`src/rtl/axi_lite_cmd_master.sv`:
```
// Issues one AXI-Lite read or write per accepted command and returns the result on a
// valid/ready response port; every AXI wait is bounded by TIMEOUT_CYCLES (0 = unbounded).
module axi_lite_cmd_master #(
   parameter int ADDR_WIDTH     = 32,
   parameter int DATA_WIDTH     = 32,
   parameter int STROBE_WIDTH   = DATA_WIDTH / 8,
   parameter int TIMEOUT_CYCLES = 1024
) (
   input  logic                    i_axi_clk,
   input  logic                    i_axi_rst,
   input  logic                    i_cmd_valid,
   output logic                    o_cmd_ready,
   input  logic                    i_cmd_wr,
   input  logic [ADDR_WIDTH-1:0]   i_cmd_addr,
   input  logic [DATA_WIDTH-1:0]   i_cmd_data,
   input  logic [STROBE_WIDTH-1:0] i_cmd_strb,
   output logic                    o_rsp_valid,
   input  logic                    i_rsp_ready,
   output logic [DATA_WIDTH-1:0]   o_rsp_data,
   output logic [1:0]              o_rsp_resp,
   output logic                    o_rsp_timeout,
   output logic                    o_awvalid,
   output logic [ADDR_WIDTH-1:0]   o_awaddr,
   input  logic                    i_awready,
   output logic                    o_wvalid,
   output logic [DATA_WIDTH-1:0]   o_wdata,
   output logic [STROBE_WIDTH-1:0] o_wstrb,
   input  logic                    i_wready,
   input  logic                    i_bvalid,
   output logic                    o_bready,
   input  logic [1:0]              i_bresp,
   output logic                    o_arvalid,
   output logic [ADDR_WIDTH-1:0]   o_araddr,
   input  logic                    i_arready,
   input  logic                    i_rvalid,
   output logic                    o_rready,
   input  logic [1:0]              i_rresp,
   input  logic [DATA_WIDTH-1:0]   i_rdata
);

   // state     | meaning
   // S_IDLE    | ready for a command
   // S_WR_AW_W | write address and/or data still outstanding
   // S_WR_B    | waiting for the write response
   // S_RD_AR   | read address outstanding
   // S_RD_R    | waiting for read data
   // S_RSP     | response held until consumed
   typedef enum logic [2:0] {
      S_IDLE, S_WR_AW_W, S_WR_B, S_RD_AR, S_RD_R, S_RSP
   } state_t;

   // Counter must reach TIMEOUT_CYCLES itself: a handshake on the expiry cycle defers the check once.
   localparam int CNT_W   = (TIMEOUT_CYCLES > 0) ? $clog2(TIMEOUT_CYCLES + 2) : 1;
   localparam int CNT_LIM = (TIMEOUT_CYCLES > 0) ? TIMEOUT_CYCLES - 1 : 0;

   state_t                  state_q, state_d;
   logic [CNT_W-1:0]        cnt_q, cnt_d;
   logic                    cmd_ready_q, cmd_ready_d;
   logic                    awvalid_q, awvalid_d, wvalid_q, wvalid_d;
   logic                    bready_q, bready_d, arvalid_q, arvalid_d, rready_q, rready_d;
   logic [ADDR_WIDTH-1:0]   awaddr_q, awaddr_d, araddr_q, araddr_d;
   logic [DATA_WIDTH-1:0]   wdata_q, wdata_d, rsp_data_q, rsp_data_d;
   logic [STROBE_WIDTH-1:0] wstrb_q, wstrb_d;
   logic                    rsp_valid_q, rsp_valid_d, rsp_timeout_q, rsp_timeout_d;
   logic [1:0]              rsp_resp_q, rsp_resp_d;
   logic                    aw_hs, w_hs, expired, abort;

   assign aw_hs   = awvalid_q & i_awready;
   assign w_hs    = wvalid_q & i_wready;
   assign expired = (TIMEOUT_CYCLES != 0) && (cnt_q >= CNT_W'(CNT_LIM));

   always_comb begin
      state_d       = state_q;
      cnt_d         = cnt_q + CNT_W'(1);
      cmd_ready_d   = cmd_ready_q;
      awvalid_d     = awvalid_q;
      awaddr_d      = awaddr_q;
      wvalid_d      = wvalid_q;
      wdata_d       = wdata_q;
      wstrb_d       = wstrb_q;
      bready_d      = bready_q;
      arvalid_d     = arvalid_q;
      araddr_d      = araddr_q;
      rready_d      = rready_q;
      rsp_valid_d   = rsp_valid_q;
      rsp_data_d    = rsp_data_q;
      rsp_resp_d    = rsp_resp_q;
      rsp_timeout_d = rsp_timeout_q;
      abort         = 1'b0;
      case (state_q)
         S_IDLE: begin
            cnt_d       = '0;
            cmd_ready_d = 1'b1;
            if (cmd_ready_q && i_cmd_valid) begin
               cmd_ready_d = 1'b0;
               if (i_cmd_wr) begin
                  awvalid_d = 1'b1;
                  awaddr_d  = i_cmd_addr;
                  wvalid_d  = 1'b1;
                  wdata_d   = i_cmd_data;
                  wstrb_d   = i_cmd_strb;
                  state_d   = S_WR_AW_W;
               end else begin
                  arvalid_d = 1'b1;
                  araddr_d  = i_cmd_addr;
                  state_d   = S_RD_AR;
               end
            end
         end
         S_WR_AW_W: begin
            if (aw_hs) awvalid_d = 1'b0;
            if (w_hs)  wvalid_d  = 1'b0;
            if (!awvalid_d && !wvalid_d) begin
               bready_d = 1'b1;
               cnt_d    = '0;
               state_d  = S_WR_B;
            end else if (!aw_hs && !w_hs && expired) begin
               abort = 1'b1;
            end
         end
         S_WR_B: begin
            if (bready_q && i_bvalid) begin
               bready_d      = 1'b0;
               rsp_valid_d   = 1'b1;
               rsp_data_d    = '0;
               rsp_resp_d    = i_bresp;
               rsp_timeout_d = 1'b0;
               state_d       = S_RSP;
            end else if (expired) begin
               abort = 1'b1;
            end
         end
         S_RD_AR: begin
            if (arvalid_q && i_arready) begin
               arvalid_d = 1'b0;
               rready_d  = 1'b1;
               cnt_d     = '0;
               state_d   = S_RD_R;
            end else if (expired) begin
               abort = 1'b1;
            end
         end
         S_RD_R: begin
            if (rready_q && i_rvalid) begin
               rready_d      = 1'b0;
               rsp_valid_d   = 1'b1;
               rsp_data_d    = i_rdata;
               rsp_resp_d    = i_rresp;
               rsp_timeout_d = 1'b0;
               state_d       = S_RSP;
            end else if (expired) begin
               abort = 1'b1;
            end
         end
         S_RSP: begin
            cnt_d = '0;
            if (i_rsp_ready) begin
               rsp_valid_d = 1'b0;
               cmd_ready_d = 1'b1;
               state_d     = S_IDLE;
            end
         end
         default: state_d = S_IDLE;
      endcase
      if (abort) begin
         awvalid_d     = 1'b0;
         wvalid_d      = 1'b0;
         bready_d      = 1'b0;
         arvalid_d     = 1'b0;
         rready_d      = 1'b0;
         rsp_valid_d   = 1'b1;
         rsp_data_d    = '0;
         rsp_resp_d    = 2'b11;
         rsp_timeout_d = 1'b1;
         cnt_d         = '0;
         state_d       = S_RSP;
      end
   end

   always_ff @(posedge i_axi_clk) begin
      if (i_axi_rst) begin
         state_q       <= S_IDLE;
         cnt_q         <= '0;
         cmd_ready_q   <= 1'b0;
         awvalid_q     <= 1'b0;
         awaddr_q      <= '0;
         wvalid_q      <= 1'b0;
         wdata_q       <= '0;
         wstrb_q       <= '0;
         bready_q      <= 1'b0;
         arvalid_q     <= 1'b0;
         araddr_q      <= '0;
         rready_q      <= 1'b0;
         rsp_valid_q   <= 1'b0;
         rsp_data_q    <= '0;
         rsp_resp_q    <= '0;
         rsp_timeout_q <= 1'b0;
      end else begin
         state_q       <= state_d;
         cnt_q         <= cnt_d;
         cmd_ready_q   <= cmd_ready_d;
         awvalid_q     <= awvalid_d;
         awaddr_q      <= awaddr_d;
         wvalid_q      <= wvalid_d;
         wdata_q       <= wdata_d;
         wstrb_q       <= wstrb_d;
         bready_q      <= bready_d;
         arvalid_q     <= arvalid_d;
         araddr_q      <= araddr_d;
         rready_q      <= rready_d;
         rsp_valid_q   <= rsp_valid_d;
         rsp_data_q    <= rsp_data_d;
         rsp_resp_q    <= rsp_resp_d;
         rsp_timeout_q <= rsp_timeout_d;
      end
   end

   assign o_cmd_ready   = cmd_ready_q;
   assign o_awvalid     = awvalid_q;
   assign o_awaddr      = awaddr_q;
   assign o_wvalid      = wvalid_q;
   assign o_wdata       = wdata_q;
   assign o_wstrb       = wstrb_q;
   assign o_bready      = bready_q;
   assign o_arvalid     = arvalid_q;
   assign o_araddr      = araddr_q;
   assign o_rready      = rready_q;
   assign o_rsp_valid   = rsp_valid_q;
   assign o_rsp_data    = rsp_data_q;
   assign o_rsp_resp    = rsp_resp_q;
   assign o_rsp_timeout = rsp_timeout_q;

endmodule

```
`config.mk`:
```
export PLATFORM = ihp-sg13g2
export DESIGN_NAME = axi_lite_cmd_master
export DESIGN_NICKNAME = d
export VERILOG_FILES = /design/src/rtl/axi_lite_cmd_master.sv
export SDC_FILE = /design/constraint.sdc
export NUM_CORES = 1
export LEC_CHECK = 0
export ABC_AREA = 0
export BUFFER_PORTS_ARGS = -buffer_cell sg13g2_buf_2
export CAP_MARGIN = 10
export CORE_MARGIN = 20
export CORE_UTILIZATION = 55
export DETAILED_ROUTE_END_ITERATION = 6
export PLACE_DENSITY = 0.87
export SLEW_MARGIN = 20
export SYNTH_ARGS = -nofsm -noshare
export SYNTH_HDL_FRONTEND = slang
export SYNTH_SLANG_ARGS = --single-unit
```
`constraint.sdc`:
```
create_clock -name i_axi_clk -period 2 [get_ports i_axi_clk]
set_input_delay 0 -clock i_axi_clk [delete_from_list [all_inputs] [get_ports i_axi_clk]]
set_output_delay 0 -clock i_axi_clk [all_outputs]
set_load 0.02 [all_outputs]
```
* Yosys cells after proc, flatten, opt, wreduce, memory -nomap -nowiden
Index checks and enable logic that the tools add are counted.
Storage, ports and cells: register bits 156, input bits 114, output and inout port bits 142, word-level logic and storage cells 129
Cells by class: add/sub/neg operators 1, magnitude comparators 1, equality and inequality tests 19, multiplexer cells 54, bitwise operators 3, reductions and logical operators 34
Operator list (number):
- $mux W32 | 2
- $pmux W32 S2 | 1
- $pmux W11 S3 | 1
- $mux W1 | 26
- $mux W11 | 2
- $mux W3 | 7
- $reduce_and A3 Y1 | 7
- $ne A3 B3 Y1 const B | 6
- $pmux W3 S6 | 1
- $ne A2 B2 Y1 const B | 8
- $pmux W1 S2 | 7
- $reduce_and A6 Y1 | 2
- $reduce_bool A2 Y1 | 6
- $add A11 B1 Y11 const B | 1
- $ge A11 B10 Y1 const B | 1
- $mux W2 | 4
- $reduce_and A4 Y1 | 2
- $logic_and A1 B1 Y1 | 7
- $eq A3 B2 Y1 const B | 2
- $eq A3 B3 Y1 const B | 2
- $logic_not A1 Y1 | 4
- $pmux W1 S4 | 1
- $pmux W2 S2 | 1
- $reduce_bool A4 Y1 | 1
- 8 further kinds | 10

* Logic depth before layout (Yosys ltp)
word-level depth 9, mapped depth 9, mapped depth without buffers 5

* Least setup slack after synthesis
OpenSTA, ideal clock, no wires.
path type register to register, start point reg state_q[1], end point reg cnt_q[2], library setup time 139 ps, arrival time 1032 ps, required time 1861 ps, setup slack 829 ps, cell stages (with the launch flop) 10, path buffers 4, period minus slack after synthesis 1171 ps, cell sequence dfrbpq_1 -> buf_8 -> nand2b_2 -> buf_8 -> nand2b_1 -> nand3_1 -> and3_1 -> buf_8 -> buf_16 -> nor4_2
On the way: word-level cells in the longest chain between the ends 3, elaborated cells between the ends (all ways) 10, those cells by class eq/ne (5); mux (2); reduce/logical (3)
RTL lines:
- from (decl) | line 56 | state_t state_q, state_d;
- from (signal assigned) | line 199 | state_q <= state_d;
- $eq A3 B3 Y1, or another cell as far along | line 90 | case (state_q)
- $pmux W1 S4 or $reduce_or A2 Y1 (tied branches)
- $reduce_or A2 Y1 (no source line) or $pmux W11 S3 (tied branches)
- to (signal assigned) | line 200 | cnt_q <= cnt_d;
- to (decl) | line 57 | logic [CNT_W-1:0] cnt_q, cnt_d;
Parallel ways exist; a longest one is shown, timed or not. A chain may end at the register's enable or synchronous reset.

* Worst setup path after layout
start point reg state_q[1], end point reg rsp_data_q[23], in the netlist o_rsp_data[23]
On the way: word-level cells in the longest chain between the ends 3, elaborated cells between the ends (all ways) 11, those cells by class eq/ne (6); mux (2); reduce/logical (3)
RTL lines:
- $eq A3 B3 Y1, or another cell as far along | line 90
- $pmux W1 S4, or another cell as far along | line 90
- $reduce_or A2 Y1 (no source line) or $reduce_and A3 Y1 (tied branches)
- to (signal assigned) | line 212 | rsp_data_q <= rsp_data_d;
- to (decl) | line 62 | logic [DATA_WIDTH-1:0] wdata_q, wdata_d, rsp_data_q, rsp_data_d;
Parallel ways exist; a longest one is shown, timed or not.

==> qor.log <==
[floorplan] die width 193 µm
[placed_design] final weighted congestion of routability-driven global placement 0.573
[power] NetSw 2.08 mW
[hold_path] Worst Hold End o_rsp_data[25]
[run] Maximum Capacitance Violations 0
[layout] fraction of final layout cells sized beyond drive strength 1 24.9%
[power] Final Power 9.50 mW
[sta] max-fanout violation count 1
[detailed_routing] number of antenna-violating nets in the routed design 0
[power] part of the power in the clock network 36.7%
[floorplan] starting utilization of the core area 57.2%
[floorplan] area inside the core boundary 0.0224 mm²
[floorplan] Rows 39
[sta] setup repair after global routing missed its margin no
[global_route] GRT Residual Overflow 0
[placed_design] # port buffers 255
[worst_setup_path] sequence of cells on the critical path nand2b_2 -> buf_2 -> nand2b_1 -> nand3_1 -> and3_2 -> buf_2 -> buf_1 -> nor3_1 -> dlygate4sd3_1
[worst_setup_path] reg-to-reg endpoint o_rsp_data[23]
[sta] slew at the pin closest to its max-slew limit 303 ps
[synthesis] number of distinct standard cells referenced by the synthesized netlist 34
[floorplan] height of the die 193 µm
[power] sequential group share of total power 48.8%
[placed_design] area after detailed placement 0.0161 mm²
[detailed_routing] Residual DRC 0
[power] Pint 7.43 mW
[layout] layout overhead on the synthesized area 52.0%
[synthesis] main area contributors after synthesis dfrbpq_1, nand2_1, a21oi_1, a22oi_1, nor3_1
[hold_path] launch instance of the worst min-delay path i_rvalid
[global_route] Metal4 usage in global routing 2.29%
[synthesis] number of synthesized register bits 156
[worst_setup_path] top fanout value on the critical path 8
[power] combinational cell fraction of total power 14.5%
[worst_setup_path] cells on worst reg2reg path 9
[global_route] pin count of the biggest net entering global routing 17
[global_route] Tot GR Track Use 14.9%
[detailed_routing] number of vias in the routed layout 8094
[power] cell area power density 487 mW/mm²
[detailed_routing] routed wire length 42600 µm
[synthesis] portion of the post-synthesis area used by sequential elements 59.5%
[worst_setup_path] beginning of the worst register-to-register path state_q[1]
[hold_path] number of cells traversed by the worst hold path 5
[clock_network] register clock-pin slew on the reported worst setup and hold paths 30 ps
[sta] final count of hold timing violations 0
[synthesis] commonest cells in the synthesized netlist nand2_1, dfrbpq_1, a21oi_1, nor3_1, a22oi_1
[placed_design] post-DP HPWL 24900 µm
[sta] Setup WS post-layout 109 ps
[global_route] vias in the first global route 7593
[global_route] first-pass GRT wire length 61200 µm
[synthesis] mapped cell area 0.0128 mm²
[detailed_routing] number of DRC markers after the initial detailed-route iteration 759
[worst_setup_path] required time at the worst-slack endpoint 2240 ps
[clock_network] clock tree from TritonCTS done
[sta] accumulated negative setup slack 0 ps
[sta] Max-slew headroom 87.9%
[status] run status finished, violations left
[sta] max-slew violations 0
[sta] maximum frequency from static timing analysis 529 MHz
[clock_network] Max H-tree Level 5
[power] worst vdd rail ir drop 8470 µV
[status] violated checks fanout limit
[clock_network] worst-skew pair later-pin latency 360 ps
[detailed_routing] final routed wire length divided by cell count 32.4 µm
[clock_network] buffers from clock root to sink, at most 3
[global_route] Metal3 usage 18.2%
[worst_setup_path] Top Family by Delay on Critical Path buffers and inverters
[layout] fin cells 1315
[placed_design] placed cell count 1145
[worst_setup_path] Crit. End Element register
[synthesis] synthesized area per cell 17.9 µm²
[worst_setup_path] critical path's slowest cell dlygate4sd3_1
[floorplan] Tapcells 0
[worst_setup_path] delay of the slowest critical-path stage 420 ps
[power] Lkg Pwr 386 nW
[clock_network] clock root buffer buf_8
[global_route] antenna violations before repair 0
[worst_setup_path] most frequent cell on the critical path buf_2
[global_route] busiest metal layer after global routing Metal2
[layout] final cell area excluding filler cells 0.0195 mm²
[floorplan] Top-Level Pins 256
[worst_setup_path] Crit Path Category reg -> reg
[floorplan] Total Die Area 0.0372 mm²
[hold_path] path category of the worst min-delay check in -> reg
[sta] Final period util 94.5%
[layout] # diodes 0
[global_route] routing usage on Metal2 42.3%
[synthesis] gate count after technology mapping 719
[placed_design] worst setup slack after placement 447 ps
[synthesis] synthesis warning total 1
[detailed_routing] length of the first detailed-routing pass in iterations 5
[sta] setup violation total in the final timing report 0
[layout] post-layout net count 1427
[power] Switching Fraction 21.8%
[clock_network] TritonCTS sink count 156
[sta] Final Critical Period 1890 ps
[worst_setup_path] CP startpoint kind register
[worst_setup_path] internal reg-to-reg setup slack 110 ps
[synthesis] post-synth top area cell dfrbpq_1
[sta] final clock skew 7.86 ps
[synthesis] Primary FF master, synth dfrbpq_1
[worst_setup_path] Crit path arrival time 2130 ps
[detailed_routing] via count normalized by instance count 6.16
[clock_network] TritonCTS buffer count 49
[synthesis] post-synth top area share 59.5%
[synthesis] most frequently used cell type in the post-synthesis netlist nand2_1
[worst_setup_path] total buffers and inverters traversed by the critical path 4
==> logic make-up after synthesis <==
logic type / share of synthesized area [%]
muxes: 0.283
DFF: 59.5
xor gates and xnor gates: 1.02
other: 0.0566
AOI/OAI and AO/OA: 12.6
buffers and inverters: 6.40
and+or+nand+nor: 20.1
==> per-layer routing <==
metal	wire, µm	up-vias	share of wire, %
Metal5	64	-	0.15
Metal2	22700	3866	53
Metal1	-	3619	-
Metal4	4520	4	11
Metal3	15300	605	36
==> worst max path at each step <==
stage                     depth (start not counted)        endpoint  slack [ps]  startpoint
after global placement                            8  o_rsp_data[12]         510  state_q[1]
final                                             9  o_rsp_data[23]         110  state_q[1]
after detailed placement                          8  o_rsp_data[18]         450  state_q[1]
after floorplan                                   9        cnt_q[2]         830  state_q[1]
after CTS                                         9  o_rsp_data[30]         100  state_q[1]
after global routing                              9  o_rsp_data[23]          40  state_q[1]
==> layout make-up <==
class | count | area, µm²
Clock buffer | 49 | 1500
Clock inverter | 4 | 21.8
Fill cell | 605 | 2930
Inverter | 9 | 50.8
Multi-Input combinational cell | 490 | 4360
Sequential cell | 156 | 7640
Tie cell | 156 | 1130
Timing Repair Buffer | 451 | 4790
==> state kept, by name, summed over array words and instances (netlist names) <==
name and cells:
o_awaddr 32, o_rsp_timeout 1, o_araddr 32, o_rsp_valid 1, o_awvalid 1, state_q 3, o_rready 1, cnt_q 11
o_rsp_resp 2, o_bready 1, o_arvalid 1, o_wvalid 1, o_wstrb 4, o_wdata 32, o_cmd_ready 1, o_rsp_data 32
==> worst register-to-register path, stage delays in order, from the launching register on <==
cell	delay, ps
dfrbpq_1	220
nand2b_2	130
buf_2	120
nand2b_1	100
nand3_1	160
and3_2	200
buf_2	140
buf_1	130
nor3_1	140
dlygate4sd3_1	420
==> placed cells by master, fill, tap and decap left out, types with 2 or more instances in the layout <==
cell type,count
xor2_1,5
dfrbpq_1,156
buf_1,71
tiehi,156
nand2b_1,3
nand2_1,211
a221oi_1,4
xnor2_1,4
or3_1,3
or2_1,2
nor2_1,8
nor4_2,6
nand2b_2,2
buf_16,16
nor2b_1,5
a21o_1,4
buf_2,266
nand4_1,7
nand3_1,11
nor3_1,38
nand3b_1,2
a22oi_1,34
and2_1,3
dlygate4sd3_1,113
a21oi_1,115
buf_8,33
nor4_1,7
o21ai_1,10
mux2_1,2
inv_1,12
==> what timing repair did <==
item,4_1_cts,5_1_grt
setup endpoints to repair,0,3
setup buffers,0,4
gates resized for setup,0,3
endpoints found under the hold margin,150,0
hold buffers,113,0
==> metrics by stage <==
step	utilization (%)	hold WS, ps
after floorplan	-	106
after global placement	71.8	171
after detailed placement	71.8	177
after CTS	86.8	18.4
after global routing	86.9	84.9
final	86.9	77.7
==> power groups by stage <==
stage                     clock network (mW)  registers, mW  logic, mW
after CTS                               3.44           4.63       1.29
after global routing                    3.62           4.65       1.47
after floorplan                            0           4.74      0.682
after global placement                     0           4.65       1.10
final                                   3.49           4.64       1.38
after detailed placement                   0           4.66       1.13
Note: power is estimated with default switching activity, not from simulation.
